<file path="config.mk">
export PLATFORM = asap7
export DESIGN_NAME = seg7_capture_decoder
export DESIGN_NICKNAME = d
export VERILOG_FILES = /design/src/rtl/seg7_pkg.sv /design/src/rtl/seg_to_char.sv /design/src/rtl/seg7_capture_decoder.sv
export SDC_FILE = /design/constraint.sdc
export NUM_CORES = 1
export LEC_CHECK = 0
export ABC_AREA = 1
export BUFFER_PORTS_ARGS = -buffer_cell BUFx2_ASAP7_75t_R
export CELL_PAD_IN_SITES_DETAIL_PLACEMENT = 1
export CELL_PAD_IN_SITES_GLOBAL_PLACEMENT = 1
export CORE_MARGIN = 1.5
export CORE_UTILIZATION = 42
export CORNER = TC
export CTS_CLUSTER_SIZE = 28
export DETAILED_ROUTE_END_ITERATION = 7
export PLACE_DENSITY_LB_ADDON = 0.2
export SYNTH_ARGS = -nofsm -noshare
export SYNTH_HDL_FRONTEND = slang
export SYNTH_SLANG_ARGS = --single-unit
</file>
<file path="constraint.sdc">
# times in ps, capacitances in fF
create_clock -name clk -period 280 [get_ports clk]
set_input_delay 42 -clock clk [delete_from_list [all_inputs] [get_ports clk]]
set_output_delay 42 -clock clk [all_outputs]
set_load 2 [all_outputs]
</file>
<file path="src/rtl/seg7_pkg.sv">
// seg7_pkg: shared definitions for the 7-segment encoder and capture decoder.
//   char_t      - 2-bit character code (d, E, 1, blank)
//   SEG_*       - active-low segment patterns, bit 0 = a ... bit 6 = g
//   cap_state_t - capture tracking state
package seg7_pkg;

  typedef enum logic [1:0] {
    CH_D     = 2'b00,
    CH_E     = 2'b01,
    CH_ONE   = 2'b10,
    CH_BLANK = 2'b11
  } char_t;

  localparam logic [6:0] SEG_D     = 7'h21;
  localparam logic [6:0] SEG_E     = 7'h06;
  localparam logic [6:0] SEG_ONE   = 7'h79;
  localparam logic [6:0] SEG_BLANK = 7'h7F;

  typedef enum logic [1:0] {
    ST_IDLE,
    ST_TRACK,
    ST_HELD
  } cap_state_t;

endpackage

</file>
<file path="src/rtl/seg_to_char.sv">
// seg_to_char: combinational reverse lookup of an active-low segment pattern.
//   seg_n - 7-bit active-low pattern
//   code  - decoded character code (CH_BLANK when unmatched)
//   match - high when seg_n is one of the four known patterns
module seg_to_char
  import seg7_pkg::*;
(
  input  logic [6:0] seg_n,
  output char_t      code,
  output logic       match
);

  always_comb begin
    code  = CH_BLANK;
    match = 1'b1;
    case (seg_n)
      SEG_D:     code = CH_D;
      SEG_E:     code = CH_E;
      SEG_ONE:   code = CH_ONE;
      SEG_BLANK: code = CH_BLANK;
      default:   match = 1'b0;
    endcase
  end

endmodule

</file>
<file path="src/rtl/seg7_capture_decoder.sv">
// seg7_capture_decoder: samples a multiplexed active-low 7-segment bus,
// requires STABLE_CYCLES identical (digit, pattern) samples, then decodes the
// pattern into a 2-bit code held per digit.
//   clk, reset  - clock, synchronous active-high reset
//   seg_n       - active-low segment lines
//   dig_sel_n   - active-low digit selects (valid when exactly one low)
//   chars       - decoded codes, digit i at [2i+1:2i]
//   char_valid  - per-digit decoded-value flag
//   frame_valid - one-cycle pulse when every digit captured since last pulse
//   err         - one-cycle pulse on capture of an unknown pattern
//   err_digit   - digit index of the last err
module seg7_capture_decoder
  import seg7_pkg::*;
#(
  parameter int unsigned NUM_DIGITS    = 4,
  parameter int unsigned STABLE_CYCLES = 4
) (
  input  logic                      clk,
  input  logic                      reset,
  input  logic [6:0]                seg_n,
  input  logic [NUM_DIGITS-1:0]     dig_sel_n,
  output logic [2*NUM_DIGITS-1:0]   chars,
  output logic [NUM_DIGITS-1:0]     char_valid,
  output logic                      frame_valid,
  output logic                      err,
  output logic [((NUM_DIGITS > 1) ? $clog2(NUM_DIGITS) : 1)-1:0] err_digit
);

  localparam int unsigned IW = (NUM_DIGITS > 1) ? $clog2(NUM_DIGITS) : 1;
  localparam int unsigned CW = $clog2(STABLE_CYCLES + 1);
  localparam logic [CW-1:0] CNT_TARGET = CW'(STABLE_CYCLES);

  logic [6:0]            s_seg;
  logic [NUM_DIGITS-1:0] s_sel;
  logic [6:0]            trk_seg;
  logic [IW-1:0]         trk_idx;
  logic [CW-1:0]         cnt;
  logic [CW-1:0]         nxt_cnt;
  cap_state_t            state;

  logic                  sel_valid;
  logic [IW-1:0]         sel_idx;
  logic                  same_pair;
  logic                  do_cap;
  char_t                 dec_code;
  logic                  dec_match;

  logic [NUM_DIGITS-1:0][1:0] bank;
  logic [NUM_DIGITS-1:0]      seen;
  logic [NUM_DIGITS-1:0]      seen_nxt;

  assign chars = bank;

  seg_to_char u_dec (
    .seg_n (s_seg),
    .code  (dec_code),
    .match (dec_match)
  );

  always_comb begin
    sel_valid = ($countones(~s_sel) == 1);
    sel_idx   = '0;
    for (int unsigned i = 0; i < NUM_DIGITS; i++) begin
      if (!s_sel[i]) sel_idx = IW'(i);
    end
  end

  assign same_pair = (sel_idx == trk_idx) && (s_seg == trk_seg);

  // A new pair always starts at cnt = 1, so STABLE_CYCLES = 1 captures
  // immediately; HELD with an unchanged pair never advances the count.
  always_comb begin
    nxt_cnt = cnt;
    do_cap  = 1'b0;
    if (sel_valid) begin
      if (state == ST_IDLE || !same_pair) begin
        nxt_cnt = CW'(1);
        do_cap  = (CNT_TARGET == CW'(1));
      end else if (state == ST_TRACK) begin
        nxt_cnt = (cnt == '1) ? cnt : cnt + CW'(1);
        do_cap  = (nxt_cnt == CNT_TARGET);
      end
    end
  end

  always_comb begin
    seen_nxt          = seen;
    seen_nxt[sel_idx] = 1'b1;
  end

  always_ff @(posedge clk) begin
    if (reset) begin
      s_seg       <= '1;
      s_sel       <= '1;
      trk_seg     <= '1;
      trk_idx     <= '0;
      cnt         <= '0;
      state       <= ST_IDLE;
      bank        <= '1;
      char_valid  <= '0;
      seen        <= '0;
      frame_valid <= 1'b0;
      err         <= 1'b0;
      err_digit   <= '0;
    end else begin
      s_seg       <= seg_n;
      s_sel       <= dig_sel_n;
      frame_valid <= 1'b0;
      err         <= 1'b0;

      if (!sel_valid) begin
        state <= ST_IDLE;
        cnt   <= '0;
      end else begin
        trk_idx <= sel_idx;
        trk_seg <= s_seg;
        cnt     <= nxt_cnt;
        if (do_cap || (state == ST_HELD && same_pair)) state <= ST_HELD;
        else                                          state <= ST_TRACK;
      end

      if (do_cap) begin
        if (dec_match) begin
          bank[sel_idx]       <= dec_code;
          char_valid[sel_idx] <= 1'b1;
          if (&seen_nxt) begin
            frame_valid <= 1'b1;
            seen        <= '0;
          end else begin
            seen <= seen_nxt;
          end
        end else begin
          char_valid[sel_idx] <= 1'b0;
          err                 <= 1'b1;
          err_digit           <= sel_idx;
        end
      end
    end
  end

endmodule

</file>
==> flow_summary.toml, run 1 <==
[drt]
drt_pass1_iterations = 2
m3RoutedLength_um = 294
drt-initial-drc-count = 27
via_per_inst = 5.50
drc_errors = 0
wl_um = 602
m2Wirelength_um = 260
m4_length_um = 34
detail_route.wl_per_cell_um = 1.46
dr_total_vias = 2266
ant_nets = 0

[status]
violations = "negative setup slack"
status = "finished with violations"

[global_routing]
grt_pass1_vias = 2230
grt_max_degree = 20
grt_pass1_wl_um = 980
grt_util_all_layers_pct = 5.44
grt.overflow.total = 0

[finish]
finalInstanceArea_um2 = 43.0
syn_to_final_growth_pct = 30.4
seq_area_um2 = 13.1
n_fill_cell = 576
antennaDiodeCount = 0
multi_input_area_um2 = 17.9
layout.nets = 360
drive_gt1_share_pct = 44.3

[power]
power_density_nw_per_um2 = 9130
ir_drop_v = 0.00270
p_leak_nw = 40.1
p_total_w = 0.000392

[sta]
setup_violations = 22
hold_viol = 0
drv_slew = 0
setup_ws_ps = -15.8
finalClockSkew_ps = 6.43
period_needed_ps = 296
period_share_pct = 106
max-slew-margin-rel_pct = 79.1
rsz0062_at_grt = "yes"
whs_ps = 15.2
worst_pin_slew_ps = 67.0
max_freq_ghz = 3.38

[floorplan]
dieArea_um2 = 141
rows = 32
io_pins = 29
die_x_um = 11.9
die_h_um = 11.9
core_area_um2 = 76.0
initial_core_util_pct = 43.3

[clocking]
cts_root_buf = "BUFx2"
clk_latency_ps = 56
cts.sinks = 45
htreeDepth = 2
cts_tree = "done"
clockBufferDepth = 2
cts_made_buffers = 5
clk_transition_reported_paths_ps = 39

[synthesis]
yosysWarnings = 1
synthesis.nets = 273
synth_area_leader_cell = "DFFHQNx1"
ys.flop_type = "DFFHQNx1"
netlist_area_um2 = 32.9
yosys-top-cells-count = "45 x DFFHQNx1, 40 x INVx1, 32 x NOR2x1"
yosysMostFrequentCell = "DFFHQNx1"
synth_cells = 260
synth_cell_type_count = 24
ys_async_sr_fraction_pct = 0
synth_top_area_share_pct = 39.8
synth.avg_cell_area_um2 = 0.127
ys_ff_latch = 45
yosysSeqAreaShare_pct = 39.8
synth.area.top_cells = "DFFHQNx1 40%, NOR2x1 8.5%, NAND2x1 6.6%"

[worst_hold_path]
hold_class = "in2reg"

[job]
max_cap_violations = 0

[placement]
port-buffer-count = 28
dpl.hpwl_um = 462
gp_congestion = 0.515
dpl_cell_area_um2 = 39.7

[worst_setup_path]
crit_type = "reg2reg"
endpoint_kind = "register"
cp.required_ps = 327
crit_arrival_ps = 343
worst_setup_path_start_kind = "register"
crit_path_max_fanout = 8
[metrics by stage]
stage	std cells	setup WS [ps]	setup TNS, ps	util, %
2_1_floorplan	260	-32.3	-392	-
3_3_place_gp	381	-7.74	-37.5	52.2
3_5_place_dp	381	-8.15	-59.5	52.2
4_1_cts	396	-11.5	-150	54.5
5_1_grt	412	-25.8	-478	56.5
6_report	412	-15.8	-212	56.5
[flip-flops by register name, summed over array words and instances (netlist names)]
signal       count
char_valid       4
s_seg            7
state            2
cnt              3
s_sel            4
err              1
chars            8
seen             4
trk_seg          7
frame_valid      1
err_digit        2
trk_idx          2
[cell type report]
type / instances / share of cell area, %
tap: 64 / 4.34
timing repair buffer: 86 / 16.7
multi-input combinational: 165 / 41.7
inverter: 44 / 4.68
clock buffer: 8 / 1.97
sequential: 45 / 30.6
[layout by cell type (no fill, tap or decap), types with 2 or more instances in the layout]
master | netlist | final
AND2x2 | 9 | 7
NOR2x2 | 4 | 7
DFFHQNx1 | 45 | 44
INVx2 | 3 | 4
BUFx3 | 0 | 43
NOR2x1 | 32 | 29
OR3x1 | 15 | 14
OR4x1 | 2 | 2
AND3x1 | 2 | 2
BUFx6f | 1 | 4
BUFx2 | 5 | 45
OAI21x1 | 9 | 9
AND2x4 | 0 | 2
NOR3x1 | 2 | 2
NAND3x1 | 9 | 9
OA21x2 | 7 | 7
OA211x2 | 3 | 3
NAND2x2 | 0 | 5
OR2x2 | 11 | 11
BUFx10 | 0 | 2
NAND2x1 | 25 | 20
INVx1 | 40 | 39
AO21x1 | 9 | 9
XOR2x2 | 9 | 9
AOI21x1 | 15 | 15
[worst max-delay path, stage by stage (launching register included)]
cell	delay [ps]
DFFHQNx2	77
NOR2x2	22
INVx2	11
OR3x2	35
AOI21x1	25
NAND3x2	30
BUFx3	31
NOR3x1	21
NOR2x1	21
NOR2x2	12
[final timing paths]
check	startpoint	to	slack [ps]	depth (start not counted)
min	reset	seen[1]$_SDFFE_PP0P_	15	2
min reg2reg	chars[0]$_SDFFE_PP1P_	chars[0]$_SDFFE_PP1P_	61	3
max	s_sel[3]$_SDFF_PP1_	seen[3]$_SDFFE_PP0P_	-16	9
max reg2reg	s_sel[3]$_SDFF_PP1_	seen[3]$_SDFFE_PP0P_	-16	9
[routing by layer]
layer,part of all wire (%),GRT usage [%]
M2,43,12.0
M3,49,11.0
M4,5.6,1.94
M5,2.0,1.49
M6,0,0
M7,0,0
[report_power, final]
part	leakage (nW)	switching [W]	internal, W	total (W)
Clock	1.02	0.0000607	0.0000516	0.000112
Combinational	29.1	0.0000367	0.0000404	0.0000772
Sequential	9.94	0.00000624	0.000196	0.000202
[cell families (layout without fill, tap and decap cells)]
kind of cell | Yosys count | in the layout | synth area share, %
AND/OR/NAND/NOR | 112 | 112 | 33.6
flip-flops | 45 | 45 | 39.8
buffers and inverters | 50 | 138 | 7.61
AO/OA/AOI/OAI | 44 | 44 | 14.6
XOR/XNOR | 9 | 9 | 4.38
[repair_timing]
item / CTS / global route
setup buffers: 4 / 7
hold endpoints to repair: 2 / 9
pin swaps: 9 / 14
gates cloned: 1 / 0
hold buffers: 2 / 9
gates resized for setup: 9 / 4
endpoints found under the setup margin: 18 / 26
Note: power is estimated with default switching activity, not from simulation.
==> run 2, diff against run 1 <==
--- a/config.mk
+++ b/config.mk
@@ -10,11 +10,13 @@
 export CELL_PAD_IN_SITES_DETAIL_PLACEMENT = 1
 export CELL_PAD_IN_SITES_GLOBAL_PLACEMENT = 1
 export CORE_MARGIN = 1.5
-export CORE_UTILIZATION = 42
+export CORE_UTILIZATION = 43
 export CORNER = TC
+export CTS_BUF_LIST = BUFx2_ASAP7_75t_R
 export CTS_CLUSTER_SIZE = 28
 export DETAILED_ROUTE_END_ITERATION = 7
 export PLACE_DENSITY_LB_ADDON = 0.2
+export RECOVER_POWER = 25
 export SYNTH_ARGS = -nofsm -noshare
 export SYNTH_HDL_FRONTEND = slang
 export SYNTH_SLANG_ARGS = --single-unit
==> run 2 against run 1 <==
The flow still finishes with violations (negative setup slack). Utilization grew 1.4 points. Critical path depth unchanged. Setup slack improved by 4.6 ps. Sequential share of layout area rose by 0.58 points. First-iteration DRC count increased by 70%. Wire length is 0.17% higher. Fmax increased by 1.6%. Clock skew fell by 0.79 ps. Combinational power fell by 2%. Count of clock-buffer cells in the layout is 2 lower. Global-route usage is 0.091 points higher. Non-clock buffer count shrank 6. Critical path type unchanged. Highest routed layer unchanged.
==> flow_summary.toml, run 2 (same netlist as run 1, synthesis figures left out) <==
[status]
status = "finished with violations"
violations = "negative setup slack"

[drt]
drc_errors = 0
m2Wirelength_um = 260
wl_um = 603
via_per_inst = 5.53
dr_total_vias = 2235
m3RoutedLength_um = 291
drt-initial-drc-count = 46
m4_length_um = 34
detail_route.wl_per_cell_um = 1.49
ant_nets = 0
drt_pass1_iterations = 3

[finish]
fin_util_pct = 57.9
antennaDiodeCount = 0
largest_reg_flops = 8
multi_input_area_um2 = 17.9
n_fill_cell = 568
instances_no_fill = 404
drive_gt1_share_pct = 43.3
layout.nets = 354
final_common_cell = "BUFx2"
seq_area_um2 = 13.1
layout_common_cells = "45 x BUFx2, 44 x DFFHQNx1, 38 x INVx1, 35 x BUFx3, 29 x NOR2x1"
syn_to_final_growth_pct = 28.0

[sta]
rsz0062_at_grt = "yes"
drv_slew = 0
period_share_pct = 104
period_needed_ps = 291
max_freq_ghz = 3.43
worst_pin_slew_ps = 84.6
finalClockSkew_ps = 5.64
max-slew-margin-rel_pct = 73.6
setup_violations = 19
setup_ws_ps = -11.2
hold_viol = 0
whs_ps = 18.0

[global_routing]
grt_pass1_vias = 2223
grt_use_m3_pct = 11.0
grtUsagem4_pct = 1.74
grtUsagem2_pct = 12.3
grt_pass1_wl_um = 987
grt_max_degree = 29
grt-busiest-layer = "M2"
grt.overflow.total = 0
grt_util_all_layers_pct = 5.53

[clocking]
clk_transition_reported_paths_ps = 43
cts_made_buffers = 5
clockBufferDepth = 2
cts_root_buf = "BUFx2"
cts.sinks = 45
clk_latency_ps = 56
cts_tree = "done"
htreeDepth = 2

[worst_setup_path]
endpoint_kind = "register"
cp.required_ps = 339
crit_arrival_ps = 350
crit_path_max_fanout = 8
crit_type = "reg2reg"
worst_setup_path_start_kind = "register"

[placement]
pre_cts_slack_ps = -7.85
placed_cells = 379
dpl.hpwl_um = 461
gp_congestion = 0.504
port-buffer-count = 28

[worst_hold_path]
hold_class = "in2reg"

[job]
max_cap_violations = 0

[floorplan]
core_area_um2 = 72.8
rows = 31
io_pins = 29
initial_core_util_pct = 45.3
dieArea_um2 = 138
die_h_um = 11.8
die_x_um = 11.8

[power]
p_leak_nw = 38.8
ir_drop_v = 0.00234
power_density_nw_per_um2 = 8630
p_total_w = 0.000364
==> run 2: per-stage QoR <==
stage | setup TNS, ps | area, µm²
3_3_place_gp | -8.26 | 39.7
3_5_place_dp | -52.0 | 39.7
2_1_floorplan | -392 | 33.1
6_report | -138 | 42.2
5_1_grt | -335 | 42.2
4_1_cts | -153 | 41.3
==> run 2: repair_timing <==
item                                    in CTS  in global routing
setup buffers                                3                  2
endpoints found under the setup margin      18                 25
gates resized for setup                      5                  6
pin swaps                                    7                 11
endpoints found under the hold margin        7                  4
cloned                                       1                  0
hold buffers                                 7                  4
==> run 2: path summary, 6_finish.rpt <==
kind / from / endpoint / slack, ps / cells past startpoint
worst max register to register: s_sel[2]$_SDFF_PP1_ / seen[1]$_SDFFE_PP0P_ / -11 / 9
worst max-delay path: s_sel[2]$_SDFF_PP1_ / seen[1]$_SDFFE_PP0P_ / -11 / 9
worst min register to register: chars[4]$_SDFFE_PP1P_ / chars[4]$_SDFFE_PP1P_ / 62 / 3
worst min-delay path: dig_sel_n[0] / s_sel[0]$_SDFF_PP1_ / 18 / 3
==> run 2: power breakdown <==
part	leakage, nW	switching [W]	internal, W	total [W]
sequential	9.94	0.00000623	0.000196	0.000202
clock	0.537	0.0000617	0.0000242	0.0000859
combinational	28.4	0.0000366	0.0000389	0.0000756
total	38.8	0.000105	0.000259	0.000364
==> run 2: layout make-up <==
type / count / share of cell area (%)
Clock buffer: 6 / 1.04
Inverter: 44 / 4.81
Tap cell: 62 / 4.29
Multi-Input combinational cell: 165 / 42.4
Sequential cell: 45 / 31.2
Timing Repair Buffer: 80 / 16.0
Clock inverter: 2 / 0.311
==> run 2: worst max-delay path, cell delays in order (launching register included) <==
cell,delay [ps]
DFFHQNx1,75
NOR2x2,24
XOR2x2,31
NAND3x1,22
NOR2x2,20
NAND3x2,34
NOR2x2,29
BUFx6f,28
NAND2x1,16
AOI21x1,10
==> run 2: metal layers <==
metal	vias to the layer above	share of wire, %
M3	63	48
M6	0	0
M1	970	-
M2	1185	43
M5	0	2.8
M7	-	0
M4	17	5.6
